===== config.mk =====
export PLATFORM = ihp-sg13g2
export DESIGN_NAME = lock_sequencer_flat
export DESIGN_NICKNAME = d
export VERILOG_FILES = /design/src/rtl/lock_sequencer_if.sv /design/src/rtl/lock_sequencer.sv /design/src/flat_wrapper.sv
export SDC_FILE = /design/constraint.sdc
export NUM_CORES = 1
export LEC_CHECK = 0
export ABC_AREA = 1
export BUFFER_PORTS_ARGS = -buffer_cell sg13g2_buf_2
export CAP_MARGIN = 0
export CORE_AREA = 18 18 81 84
export DETAILED_ROUTE_END_ITERATION = 16
export DIE_AREA = 0 0 99 102
export PLACE_DENSITY = 0.64
export SETUP_SLACK_MARGIN = 0.1
export SLEW_MARGIN = 0
export SYNTH_ARGS = -nofsm -noshare
export SYNTH_HDL_FRONTEND = slang
export SYNTH_SLANG_ARGS = --single-unit
export TNS_END_PERCENT = 10

===== constraint.sdc =====
create_clock -name clk -period 0.9 [get_ports clk]
set_input_delay 0.045 -clock clk [delete_from_list [all_inputs] [get_ports clk]]
set_output_delay 0.045 -clock clk [all_outputs]
set_load 0.005 [all_outputs]

===== src/rtl/lock_sequencer_if.sv =====
// Bus between the pound-lock sequencer and the lock top level: gondola
// requests, gate status, gate open strobes, water movement and status.
interface lock_sequencer_if #(
   parameter int LEVEL_MAX = 8
);

   localparam int LevelW = $clog2(LEVEL_MAX + 1);

   // Gondola requests and gate status into the sequencer
   logic              req_up;
   logic              req_down;
   logic              gate_up_closed;
   logic              gate_down_closed;

   // Gate strobes, water control and status out of the sequencer
   logic              open_up;
   logic              open_down;
   logic              fill;
   logic              drain;
   logic [LevelW-1:0] level;
   logic              busy;
   logic              ack_up;
   logic              ack_down;

   // Lock top level / environment side
   modport master (
      output req_up,
      output req_down,
      output gate_up_closed,
      output gate_down_closed,
      input  open_up,
      input  open_down,
      input  fill,
      input  drain,
      input  level,
      input  busy,
      input  ack_up,
      input  ack_down
   );

   // Sequencer side
   modport slave (
      input  req_up,
      input  req_down,
      input  gate_up_closed,
      input  gate_down_closed,
      output open_up,
      output open_down,
      output fill,
      output drain,
      output level,
      output busy,
      output ack_up,
      output ack_down
   );

endinterface


===== src/rtl/lock_sequencer.sv =====
// Pound-lock chamber sequencer. Serves one gondola at a time through
// IDLE -> PREP -> ENTER -> SHIFT -> EXIT, moving the modeled water level one
// step per cycle only while both gates report closed.
module lock_sequencer #(
   parameter int LEVEL_MAX   = 8,
   parameter int PASS_CYCLES = 4
) (
   input logic             clk,
   input logic             reset,
   lock_sequencer_if.slave bus
);

   localparam int LevelW = $clog2(LEVEL_MAX + 1);
   localparam int CntW   = (PASS_CYCLES > 1) ? $clog2(PASS_CYCLES) : 1;

   localparam logic [LevelW-1:0] LevelTop = LevelW'(LEVEL_MAX);
   localparam logic [CntW-1:0]   CntLast  = CntW'(PASS_CYCLES - 1);

   typedef enum logic [2:0] {
      StIdle,
      StPrep,
      StEnter,
      StShift,
      StExit
   } state_t;

   // Side a gondola enters from; SideUp = upstream (downbound traffic)
   typedef enum logic {
      SideDown = 1'b0,
      SideUp   = 1'b1
   } side_t;

   state_t            stateQ, stateD;
   side_t             dirQ, dirD;
   side_t             lastServedQ, lastServedD;
   logic [LevelW-1:0] levelQ, levelD;
   logic [CntW-1:0]   cntQ, cntD;
   logic              ackUpQ, ackUpD;
   logic              ackDownQ, ackDownD;

   logic [LevelW-1:0] target;
   side_t             grant;
   logic              gatesClosed;
   logic              entryClosed;
   logic              exitClosed;
   logic              moving;
   logic              fillNow;
   logic              drainNow;
   logic              dwellDone;

   assign gatesClosed = bus.gate_up_closed & bus.gate_down_closed;
   assign entryClosed = (dirQ == SideUp) ? bus.gate_up_closed : bus.gate_down_closed;
   assign exitClosed  = (dirQ == SideUp) ? bus.gate_down_closed : bus.gate_up_closed;
   assign dwellDone   = (cntQ == CntLast);

   // Water level the chamber must reach before the next gate may open
   always_comb begin
      target = '0;
      if (stateQ == StPrep) begin
         target = (dirQ == SideUp) ? LevelTop : '0;
      end else if (stateQ == StShift) begin
         target = (dirQ == SideUp) ? '0 : LevelTop;
      end
   end

   // Water moves only in PREP/SHIFT with both gates shut; saturate at the ends
   always_comb begin
      moving   = ((stateQ == StPrep) || (stateQ == StShift)) && gatesClosed;
      fillNow  = moving && (levelQ < target) && (levelQ != LevelTop);
      drainNow = moving && (levelQ > target) && (levelQ != '0);
   end

   // Arbitration between two waiting gondolas
   always_comb begin
      grant = SideDown;
      if (bus.req_up && bus.req_down) begin
         if (levelQ == '0) begin
            grant = SideDown;
         end else if (levelQ == LevelTop) begin
            grant = SideUp;
         end else begin
            grant = (lastServedQ == SideUp) ? SideDown : SideUp;
         end
      end else if (bus.req_up) begin
         grant = SideUp;
      end
   end

   // Next-state logic for the transaction sequence, level and dwell counter
   always_comb begin
      stateD      = stateQ;
      dirD        = dirQ;
      lastServedD = lastServedQ;
      levelD      = levelQ;
      cntD        = cntQ;
      ackUpD      = 1'b0;
      ackDownD    = 1'b0;

      if (fillNow) begin
         levelD = levelQ + 1'b1;
      end else if (drainNow) begin
         levelD = levelQ - 1'b1;
      end

      case (stateQ)
         StIdle: begin
            cntD = '0;
            // The ack cycle itself does not grant; a new grant follows it
            if (!ackUpQ && !ackDownQ && (bus.req_up || bus.req_down)) begin
               dirD        = grant;
               lastServedD = grant;
               stateD      = StPrep;
            end
         end
         StPrep: begin
            if (levelQ == target) begin
               stateD = StEnter;
               cntD   = '0;
            end
         end
         StEnter: begin
            if (dwellDone) begin
               if (entryClosed) begin
                  stateD = StShift;
               end
            end else begin
               cntD = cntQ + 1'b1;
            end
         end
         StShift: begin
            if (levelQ == target) begin
               stateD = StExit;
               cntD   = '0;
            end
         end
         StExit: begin
            if (dwellDone) begin
               if (exitClosed) begin
                  stateD   = StIdle;
                  ackUpD   = (dirQ == SideUp);
                  ackDownD = (dirQ == SideDown);
               end
            end else begin
               cntD = cntQ + 1'b1;
            end
         end
         default: begin
            stateD = StIdle;
         end
      endcase
   end

   // State registers; reset aborts any transaction without an ack
   always_ff @(posedge clk or posedge reset) begin
      if (reset) begin
         stateQ      <= StIdle;
         dirQ        <= SideDown;
         lastServedQ <= SideUp;
         levelQ      <= '0;
         cntQ        <= '0;
         ackUpQ      <= 1'b0;
         ackDownQ    <= 1'b0;
      end else begin
         stateQ      <= stateD;
         dirQ        <= dirD;
         lastServedQ <= lastServedD;
         levelQ      <= levelD;
         cntQ        <= cntD;
         ackUpQ      <= ackUpD;
         ackDownQ    <= ackDownD;
      end
   end

   // Output decode; open strobes only in the first cycle of ENTER/EXIT
   always_comb begin
      bus.open_up   = ((stateQ == StEnter) && (cntQ == '0) && (dirQ == SideUp)) ||
                      ((stateQ == StExit) && (cntQ == '0) && (dirQ == SideDown));
      bus.open_down = ((stateQ == StEnter) && (cntQ == '0) && (dirQ == SideDown)) ||
                      ((stateQ == StExit) && (cntQ == '0) && (dirQ == SideUp));
      bus.fill      = fillNow;
      bus.drain     = drainNow;
      bus.level     = levelQ;
      bus.busy      = (stateQ != StIdle);
      bus.ack_up    = ackUpQ;
      bus.ack_down  = ackDownQ;
   end

endmodule


===== src/flat_wrapper.sv =====
// flat-port wrapper written by rule: the top's interface ports become plain ports
module lock_sequencer_flat 
#(
   parameter int LEVEL_MAX   = 8,
   parameter int PASS_CYCLES = 4
)
  (clk, reset, bus_req_up, bus_req_down, bus_gate_up_closed, bus_gate_down_closed, bus_open_up, bus_open_down, bus_fill, bus_drain, bus_level, bus_busy, bus_ack_up, bus_ack_down);
  lock_sequencer_if #(.LEVEL_MAX(LEVEL_MAX)) bus_i ();
  input logic clk;
  input logic reset;
  input wire logic [$bits(bus_i.req_up)-1:0] bus_req_up;
  input wire logic [$bits(bus_i.req_down)-1:0] bus_req_down;
  input wire logic [$bits(bus_i.gate_up_closed)-1:0] bus_gate_up_closed;
  input wire logic [$bits(bus_i.gate_down_closed)-1:0] bus_gate_down_closed;
  output wire logic [$bits(bus_i.open_up)-1:0] bus_open_up;
  output wire logic [$bits(bus_i.open_down)-1:0] bus_open_down;
  output wire logic [$bits(bus_i.fill)-1:0] bus_fill;
  output wire logic [$bits(bus_i.drain)-1:0] bus_drain;
  output wire logic [$bits(bus_i.level)-1:0] bus_level;
  output wire logic [$bits(bus_i.busy)-1:0] bus_busy;
  output wire logic [$bits(bus_i.ack_up)-1:0] bus_ack_up;
  output wire logic [$bits(bus_i.ack_down)-1:0] bus_ack_down;
  assign bus_i.req_up = bus_req_up;
  assign bus_i.req_down = bus_req_down;
  assign bus_i.gate_up_closed = bus_gate_up_closed;
  assign bus_i.gate_down_closed = bus_gate_down_closed;
  assign bus_open_up = bus_i.open_up;
  assign bus_open_down = bus_i.open_down;
  assign bus_fill = bus_i.fill;
  assign bus_drain = bus_i.drain;
  assign bus_level = bus_i.level;
  assign bus_busy = bus_i.busy;
  assign bus_ack_up = bus_i.ack_up;
  assign bus_ack_down = bus_i.ack_down;
  lock_sequencer #(.LEVEL_MAX(LEVEL_MAX), .PASS_CYCLES(PASS_CYCLES)) u_core (.clk(clk), .reset(reset), .bus(bus_i));
endmodule

======== Word-level counts from Yosys, hierarchy flattened ========
Index checks and enable logic that the tools add are counted.
operators by class
  $add $sub $neg .......................... 3
  multiply operators ...................... 0
  div/mod/pow operators ................... 0
  magnitude comparators ................... 2
  equality and inequality tests ........... 17
  shifts and indexed selects .............. 0
  muxes and demuxes ....................... 30
  bitwise operators ....................... 2
  reductions and logical operators ........ 32
operator list
  kind                                                                    number
  4-bit two-way mux                                                       6
  3-bit two-way mux                                                       7
  3-bit case mux with 5 select lines                                      1
  1-bit logical AND                                                       14
  1-bit two-way mux                                                       13
  2-bit by 1-bit != test with 1-bit output (second input constant)        6
  7-bit AND reduction                                                     1
  3-bit by 2-bit equality test with 1-bit output (second input constant)  2
  2-bit != test (second input constant)                                   3
  2-bit case mux with 3 select lines                                      1
  3-bit nonzero test                                                      2
  4-bit by 1-bit adder with 4-bit output (second input constant)          1
  4-bit equality test                                                     1
  4-bit equality test (second input constant)                             1
  4-bit > comparator                                                      1
  4-bit zero test                                                         1
  1-bit logical OR                                                        4
  4-bit < comparator                                                      1
  2-bit two-way mux                                                       2
  4-bit != test (second input constant)                                   1
  4-bit nonzero test                                                      1
  2-bit OR reduction                                                      2
  4-bit by 1-bit subtractor with 4-bit output (second input constant)     1
  3-bit by 1-bit equality test with 1-bit output (second input constant)  1
  11 further kinds                                                        12
storage, ports and cells
  register bits after elaboration ......... 13
  latch bits .............................. 0
  memory bits (writable) .................. 0
  memory bits (read-only) ................. 0
  output and inout bits ................... 11
  memories kept ........................... 0

======== Depth between registers and ports, before layout ========
Gate-level depths: netlist of the first run.
  depth after elaboration ................. 8
  mapped depth ............................ 12
  mapped depth without buffers ............ 12

======== Worst setup path before layout of the first run ========
No wires, ideal clock.
  path type ............................... reg-to-reg
  from .................................... register u_core.stateQ[0]
  to ...................................... register u_core.levelQ[2] (netlist: u_core.bus.level[2])
  data arrival time ....................... 937 ps
  required time ........................... 777 ps
  path slack .............................. -160 ps
  cell stages (with the launch flop) ...... 12
  buffers on the path ..................... 0
  cells stage by stage .................... dfrbpq_1 > inv_4 > nor2_2 > nand2_2 > nand2_2 > nand3_1 > nor2b_2 > inv_1 > nand2_2 > nand2_1 > xnor2_1 > a21oi_1
between the ends
  cells in the longest elaborated chain, start to end .. 7
RTL lines
  element                                                         RTL line                                    text
  start, declared                                                 lock_sequencer.sv:33                        state_t stateQ, stateD;
  start signal, assigned                                          lock_sequencer.sv:156                       stateQ <= StIdle;
  start signal, assigned                                          lock_sequencer.sv:164                       stateQ <= stateD;
  3-bit by 2-bit equality test with 1-bit output                  lock_sequencer.sv:61, lock_sequencer.sv:68
  4-bit two-way mux                                               lock_sequencer.sv:61                        end else if (stateQ == StShift) begin
  4-bit two-way mux                                               lock_sequencer.sv:59                        if (stateQ == StPrep) begin
  4-bit < comparator                                              lock_sequencer.sv:69                        fillNow = moving && (levelQ < target) && (levelQ != LevelTop);
  1-bit logical AND (*) (2 in a row)                              lock_sequencer.sv:69
  via bus_fill                                                    flat_wrapper.sv:17                          output wire logic [$bits(bus_i.fill)-1:0] bus_fill;
  4-bit two-way mux / 2-bit nonzero test (equally long branches)  n/a
  end signal, assigned                                            lock_sequencer.sv:167                       levelQ <= levelD;
  end, declared                                                   lock_sequencer.sv:36                        logic [LevelW-1:0] levelQ, levelD;
The timed path passes the listed nets; every way through them passes the cells marked *.
A chain may end at the register's enable or synchronous reset.

======== Worst setup path after layout of the first run ========
  from .................................... register u_core.stateQ[0]
  to ...................................... output port bus_drain
between the ends
  cells in the longest elaborated chain, start to end .. 6
RTL lines
  element                                         RTL line                                    text
  3-bit by 2-bit equality test with 1-bit output  lock_sequencer.sv:61, lock_sequencer.sv:68
  4-bit two-way mux                               lock_sequencer.sv:61
  4-bit two-way mux                               lock_sequencer.sv:59
  4-bit > comparator                              lock_sequencer.sv:70                        drainNow = moving && (levelQ > target) && (levelQ != '0);
  1-bit logical AND (*) (2 in a row)              lock_sequencer.sv:70
  end, declared                                   flat_wrapper.sv:18                          output wire logic [$bits(bus_i.drain)-1:0] bus_drain;
Every way passes the cells marked *; elsewhere a longest branch is shown, timed or not.

==> impl_metrics.csv, run 1 <==
group,metric,value,unit
status,status,"finished, violations left",
status,violations,"negative setup slack",
setup_path,worst_path_max_delay_cell,"dfrbpq_2",
timing,tightest_slew,0.2115,ns
power_and_ir_drop,switchingPower,1.074,mW
clocking,hold_buffers,0,
cells_and_area,postLayoutCellArea,0.002114,mm²
placed_design,routabilityCongestion,0.4593,
setup_path,path_cells,"inv_4 -> nor2_2 -> buf_2 -> nand3_1 -> nand3_1 -> nand3_1 -> nand2_2 -> buf_8 -> nor2b_2 -> buf_2",
setup_path,crit_arrival,1.19,ns
setup_path,cp-start-kind,"flop",
cells_and_area,final_cell_mix,"39 x buf_1, 24 x buf_2, 16 x inv_1, 14 x nand2_1, 13 x nand3_1",
placed_design,hpwl,2.588,mm
grt,first_global_vias,940,
clocking,clock_latency,0.18,ns
run,maxCapViolations,0,
timing,drv_slew,0,
clocking,numCtsBuffers,3,
power_and_ir_drop,leakagePower,129.1,nW
placed_design,placedInstanceArea,0.001990,mm²
clocking,cts_tree,"done",
clocking,cts-htree-levels,1,
grt,grt_remaining_overflow,0,
cells_and_area,area_growth,39.69,%
die,fp.dieW,99,µm
setup_path,r2r_setup_slack,-0.33,ns
grt,grt_max_degree,8,
clocking,cts_buffer_depth,2,
grt,antenna_found_initial,0,
placed_design,io_buffers,16,
placed_design,placed_cells,176,
die,die_area,0.01010,mm²
setup_path,r2r-end,"u_core.bus.level[3]",
synthesis,synth-seq-area-share,42.09,%
timing,rsz0062_at_grt,"yes",
power_and_ir_drop,combinationalPowerShare,54.2,%
detailed_routing,wl,3.269,mm
hold_path,hold_class,"in -> reg",
synthesis,synth_warnings,1,
cells_and_area,fin_util,52.71,%
timing,hold_viol_final,0,
synthesis,synth_fp_nets,123,
timing,timing.final.ws_setup,-0.3384,ns
timing,slew_headroom,91.56,%
power_and_ir_drop,vdd_drop_max,33.17,mV
timing,setup_violations,16,
die,core_area,0.004010,mm²
power_and_ir_drop,seqPwrFrac,39.4,%
timing,tns,-3.471,ns
detailed_routing,drtIter0Drc,84,
timing,clock_skew,0.01033,ns
synthesis,syn_avg_cell_area,12.93,µm²
setup_path,cp_common_cell,"nand3_1",
detailed_routing,ant_nets,0,
clocking,cts_sinks,13,
grt,globalRouteTotalUtil,4.693,%
synthesis,ys.flop_type,"dfrbpq_1",
die,ios,17,
setup_path,crit_buf_inv,4,
die,initial_core_util,37.74,%
cells_and_area,layout.cells.non_filler,183,
clocking,clockRootBuffer,"buf_2",
setup_path,crit_path_max_incr_delay,0.23,ns
power_and_ir_drop,swShare,35.34,%
setup_path,worstSetupPathType,"reg -> out",
detailed_routing,post_drt_wl_per_cell,17.86,µm
timing,fanout_violations,0,
detailed_routing,vias,964,
setup_path,end_kind,"output pin",
power_and_ir_drop,p_clk_share,6.4,%
cells_and_area,final_common_cell,"buf_1",
detailed_routing,drt-vias-per-instance,5.268,
setup_path,cp_top_family,"simple AND/OR/NAND/NOR gates",
hold_path,whs_path_depth,3,
synthesis,syn-cell-area,0.001513,mm²
hold_path,hp-start,"bus_req_up",
die,taps,0,
timing,max_clock_freq,807.5,MHz
detailed_routing,first_pass_iters,4,
detailed_routing,drc,0,
cells_and_area,num-nets-final,190,
synthesis,ys_types,21,
timing,finalCritPeriodShare,137.6,%
synthesis,synthCells,117,
setup_path,ff2ff_path_depth,13,
cells_and_area,drive_above_1_share,28.42,%
timing,fin_crit,1.238,ns
cells_and_area,antenna_cells,0,
die,die_h,102,µm
cells_and_area,nFillCells,241,
setup_path,r2r-start,"u_core.stateQ[0]",
grt,grt_first_pass_wirelength,5.385,mm
synthesis,synth_seq_cells,13,
hold_path,min_to,"u_core.dirQ",
setup_path,critPathMaxFanout,3,
die,rows,17,
power_and_ir_drop,internal-power,1.964,mW
power_and_ir_drop,power_density,1437,mW/mm²
setup_path,cp.required,0.85,ns
clocking,cts.clk_slew.worst_paths,0.08,ns
==> timing repair <==
item,4_1_cts,5_1_grt
resized for setup,9,12
setup endpoints to repair,18,18
endpoints found under the hold margin,0,0
setup buffers,2,1
pin swaps,0,1
==> worst max path at each step <==
stage,end,slack [ns],depth (start not counted),from
6_report,bus_drain,-0.34,10,u_core.stateQ[0]
5_1_grt,u_core.bus.level[3],-0.44,11,u_core.stateQ[0]
4_1_cts,u_core.bus.level[3],-0.31,13,u_core.stateQ[0]
3_5_place_dp,u_core.bus.level[3],-0.29,12,u_core.stateQ[0]
3_3_place_gp,u_core.stateQ[2],-0.19,9,u_core.stateQ[0]
2_1_floorplan,u_core.bus.level[2],-0.16,11,u_core.stateQ[0]
==> area by class of cell <==
| cell class | instances | area [µm²] | area share, % |
|---|---|---|---|
| flip-flops and latches | 13 | 642.3 | 30.39 |
| repair buffers | 62 | 520.7 | 24.64 |
| inverters | 18 | 107.1 | 5.064 |
| clock buffers | 3 | 27.22 | 1.288 |
| clock inverters | 1 | 5.443 | 0.2575 |
| multi-input cells | 86 | 811.0 | 38.37 |
==> logic make-up after synthesis <==
kind of cell,count (synthesis),synth area share (%)
AOI/OAI and AO/OA,20,12.47
xor gates and xnor gates,3,2.878
buffers and inverters,18,6.955
DFF,13,42.09
and+or+nand+nor,63,35.61
==> metrics by stage <==
step / setup slack, ns / hold slack, ns / power, mW
final: -0.3384 / 0.05905 / 3.038
after global routing: -0.4405 / 0.05816 / 3.275
after CTS: -0.3083 / 0.06018 / 2.935
after floorplan: -0.1596 / 0.1491 / 2.025
after global placement: -0.1913 / 0.2554 / 2.624
after detailed placement: -0.2922 / 0.2605 / 2.660
==> power groups by stage <==
stage	Sequential, mW	Clock [mW]	Combinational, mW
global placement	1.20	0	1.43
detailed placement	1.20	0	1.45
floorplan	1.23	0	0.790
finish	1.20	0.194	1.65
CTS	1.19	0.201	1.55
global route	1.21	0.223	1.84
==> synthesized netlist by cell type, types with 2 or more instances <==
cell type	number	area share, %
and2_1	3	1.8
a21oi_1	6	3.6
nand2_1	19	9.1
inv_1	16	5.8
nand2_2	3	2.2
dfrbpq_1	13	42
o21ai_1	12	7.2
nor2b_1	6	3.6
nor3_1	2	1.2
nor2_1	10	4.8
xnor2_1	3	2.9
nor2_2	3	2.2
nand3_1	13	7.8
==> registers in the layout, summed over array words and instances (netlist names) <==
signal / flops
u_core.bus.level: 4
u_core.lastServedQ: 1
u_core.cntQ: 2
u_core.bus.ack_up: 1
u_core.dirQ: 1
u_core.stateQ: 3
u_core.bus.ack_down: 1
==> worst reg2reg max path, stage by stage (launching register included) <==
cell and delay (ns):
dfrbpq_2 0.23, inv_4 0.03, nor2_2 0.09, nand2_2 0.08
nand2_2 0.03, nand3_1 0.09, buf_2 0.11, nor2b_2 0.08
nor2_2 0.06, a21oi_2 0.11, nand2_2 0.08, nand2_2 0.04
nand3_1 0.06, nand2_1 0.04
==> per-layer routing <==
metal   vias to the layer above  share of wire (%)  routed length (µm)  track usage [%]
Metal1                      521                  -                   -                -
Metal2                      416                 57                1863            12.74
Metal3                       27                 39                1259            6.652
Metal4                        0                4.4                 145                0
Metal5                        -                  0                   0                0
No activity file was read; power rests on OpenSTA's default activity.
==> inputs of run 2 (changes only) <==
ABC_AREA = not set   (was 1)
PLACE_DENSITY = 0.62   (was 0.64)
==> impl_metrics.csv, run 2 <==
group,metric,value,unit
timing,rsz0062_at_grt,"yes",
setup_path,cp_common_cell,"xnor2_1",
setup_path,worstSetupPathType,"reg -> reg",
synthesis,synth_commonest_cells,"13 x dfrbpq_1, 11 x nor2_1, 10 x o21ai_1, 8 x inv_1, 7 x nand2_1",
detailed_routing,post_drt_wl_per_cell,20.48,µm
cells_and_area,num-nets-final,156,
setup_path,cp.required,0.95,ns
timing,holdWs,0.05641,ns
clocking,numCtsBuffers,3,
clocking,clockRootBuffer,"buf_2",
timing,tightest_slew,0.2338,ns
synthesis,yosys.area.top_type,"dfrbpq_1",
detailed_routing,drtIter0Drc,39,
timing,slew_headroom,90.68,%
placed_design,placedInstanceArea,0.001735,mm²
cells_and_area,fin_util,49.32,%
cells_and_area,drive_above_1_share,30.87,%
clocking,clock_latency,0.17,ns
synthesis,synthCells,94,
die,initial_core_util,35.70,%
setup_path,crit_buf_inv,3,
power_and_ir_drop,vdd_drop_max,9.783,mV
setup_path,end_kind,"flop",
die,core_area,0.004010,mm²
setup_path,r2r-start,"u_core.stateQ[1]",
power_and_ir_drop,leakagePower,138.7,nW
cells_and_area,postLayoutCellArea,0.001978,mm²
grt,globalRouteTotalUtil,4.464,%
clocking,cts.clk_slew.worst_paths,0.07,ns
die,taps,0,
detailed_routing,ant_nets,0,
setup_path,crit_arrival,1.07,ns
synthesis,synth_warnings,1,
setup_path,path_cells,"xnor2_1 -> xnor2_1 -> o21ai_1 -> buf_2 -> buf_1 -> buf_1 -> xnor2_1",
timing,finalCritPeriodShare,113.1,%
timing,hold_viol_final,0,
synthesis,ys_types,26,
synthesis,synth-seq-area-share,44.49,%
clocking,hold_buffers,0,
clocking,cts_buffer_depth,2,
timing,fanout_violations,0,
placed_design,routabilityCongestion,0.4914,
synthesis,yosysMostFrequentCell,"dfrbpq_1",
timing,timing.final.ws_setup,-0.1183,ns
status,violations,"negative setup slack",
timing,drv_slew,0,
setup_path,cp_top_family,"XOR/XNOR gates",
die,rows,17,
setup_path,crit_path_max_incr_delay,0.20,ns
die,ios,17,
detailed_routing,vias,862,
detailed_routing,drc,0,
clocking,cts-htree-levels,1,
hold_path,hold_class,"in -> reg",
grt,grt_remaining_overflow,0,
grt,grt_first_pass_wirelength,4.953,mm
die,die_area,0.01010,mm²
detailed_routing,wl,3.051,mm
synthesis,syn_avg_cell_area,15.23,µm²
status,status,"finished, violations left",
grt,first_global_vias,849,
power_and_ir_drop,power_density,1284,mW/mm²
synthesis,synth_fp_nets,100,
placed_design,pre_cts_ws,-0.1033,ns
clocking,cts_tree,"done",
die,fp.dieW,99,µm
cells_and_area,antenna_cells,0,
synthesis,synth_seq_cells,13,
timing,fin_crit,1.018,ns
die,die_h,102,µm
placed_design,io_buffers,16,
cells_and_area,area_growth,38.15,%
timing,setup_violations,16,
synthesis,yosys.area.top_type_share,44.49,%
setup_path,worst_path_max_delay_cell,"dfrbpq_1",
detailed_routing,drt-vias-per-instance,5.785,
synthesis,syn-cell-area,0.001432,mm²
cells_and_area,largest_reg_flops,4,
run,maxCapViolations,0,
detailed_routing,first_pass_iters,4,
placed_design,hpwl,2.348,mm
hold_path,hp-start,"bus_gate_down_closed",
timing,tns,-1.419,ns
synthesis,synth_area_leaders,"dfrbpq_1 44%, o21ai_1 6.3%, nor2_1 5.6%",
timing,clock_skew,0.003038,ns
clocking,cts_sinks,13,
setup_path,critPathMaxFanout,2,
synthesis,ys.flop_type,"dfrbpq_1",
grt,antenna_found_initial,0,
setup_path,crit_path_start,"u_core.stateQ[1]",
cells_and_area,final_common_cell,"buf_2",
timing,max_clock_freq,982.0,MHz
grt,grt_max_degree,9,
setup_path,cp-start-kind,"flop",
cells_and_area,final_cell_mix,"27 x buf_2, 26 x buf_1, 12 x dfrbpq_1, 10 x o21ai_1, 9 x inv_1",
run 2: layout make-up:
cell class | instances | area [µm²]
multi-input cells | 69 | 747.5
clock buffers | 3 | 27.22
clock inverters | 1 | 5.443
fillers | 241 | 2032
inverters | 8 | 43.55
repair buffers | 55 | 515.3
flip-flops and latches | 13 | 638.7
run 2: routing by layer:
metal,track usage (%),wire [µm],vias up
Metal5,0,0,-
Metal4,0,122,0
Metal3,6.392,1293,33
Metal2,12.04,1635,390
Metal1,-,-,439
run 2: final timing paths:
path | cells past startpoint | slack (ns) | end
hold reg to reg | 2 | 0.31 | u_core.lastServedQ
min in group asynchronous | 2 | 0.20 | u_core.lastServedQ
max in group asynchronous | 3 | 0.52 | u_core.cntQ[0]
setup / recovery | 7 | -0.12 | u_core.bus.level[0]
setup reg to reg | 7 | -0.12 | u_core.bus.level[0]
hold / removal | 3 | 0.06 | u_core.bus.ack_up
run 2: cells by family (layout without fill, tap and decap cells):
family | Yosys count | after routing | share of synthesized area (%)
flip-flops | 13 | 13 | 44.49
XOR/XNOR | 7 | 7 | 7.098
AND/OR/NAND/NOR | 42 | 42 | 25.98
multiplexers | 1 | 1 | 1.267
buffers and inverters | 12 | 67 | 7.858
AO/OA/AOI/OAI | 19 | 19 | 13.30
run 2: tightest hold or removal path: cells and delay by family:
kind	cells	cell delay (ns)
buffers and inverters	1	0.07
and+or+nand+nor	2	0.09
run 2: timing repair:
action                     in CTS  in global routing
pin swaps                      11                  9
gates resized for setup        19                  8
setup endpoints to repair      18                 18
setup buffers                   7                  2
gates cloned                    0                  0
run 2: metrics by stage:
stage	total power [mW]	instances
after floorplan	1.776	94
after global placement	2.041	136
after detailed placement	2.075	136
after CTS	2.480	147
after global routing	2.706	149
final	2.540	149
run 2: power breakdown:
part	switching, mW	internal, mW
sequential	0.100	1.04
combinational	0.570	0.645
clock	0.112	0.0703
total	0.782	1.76
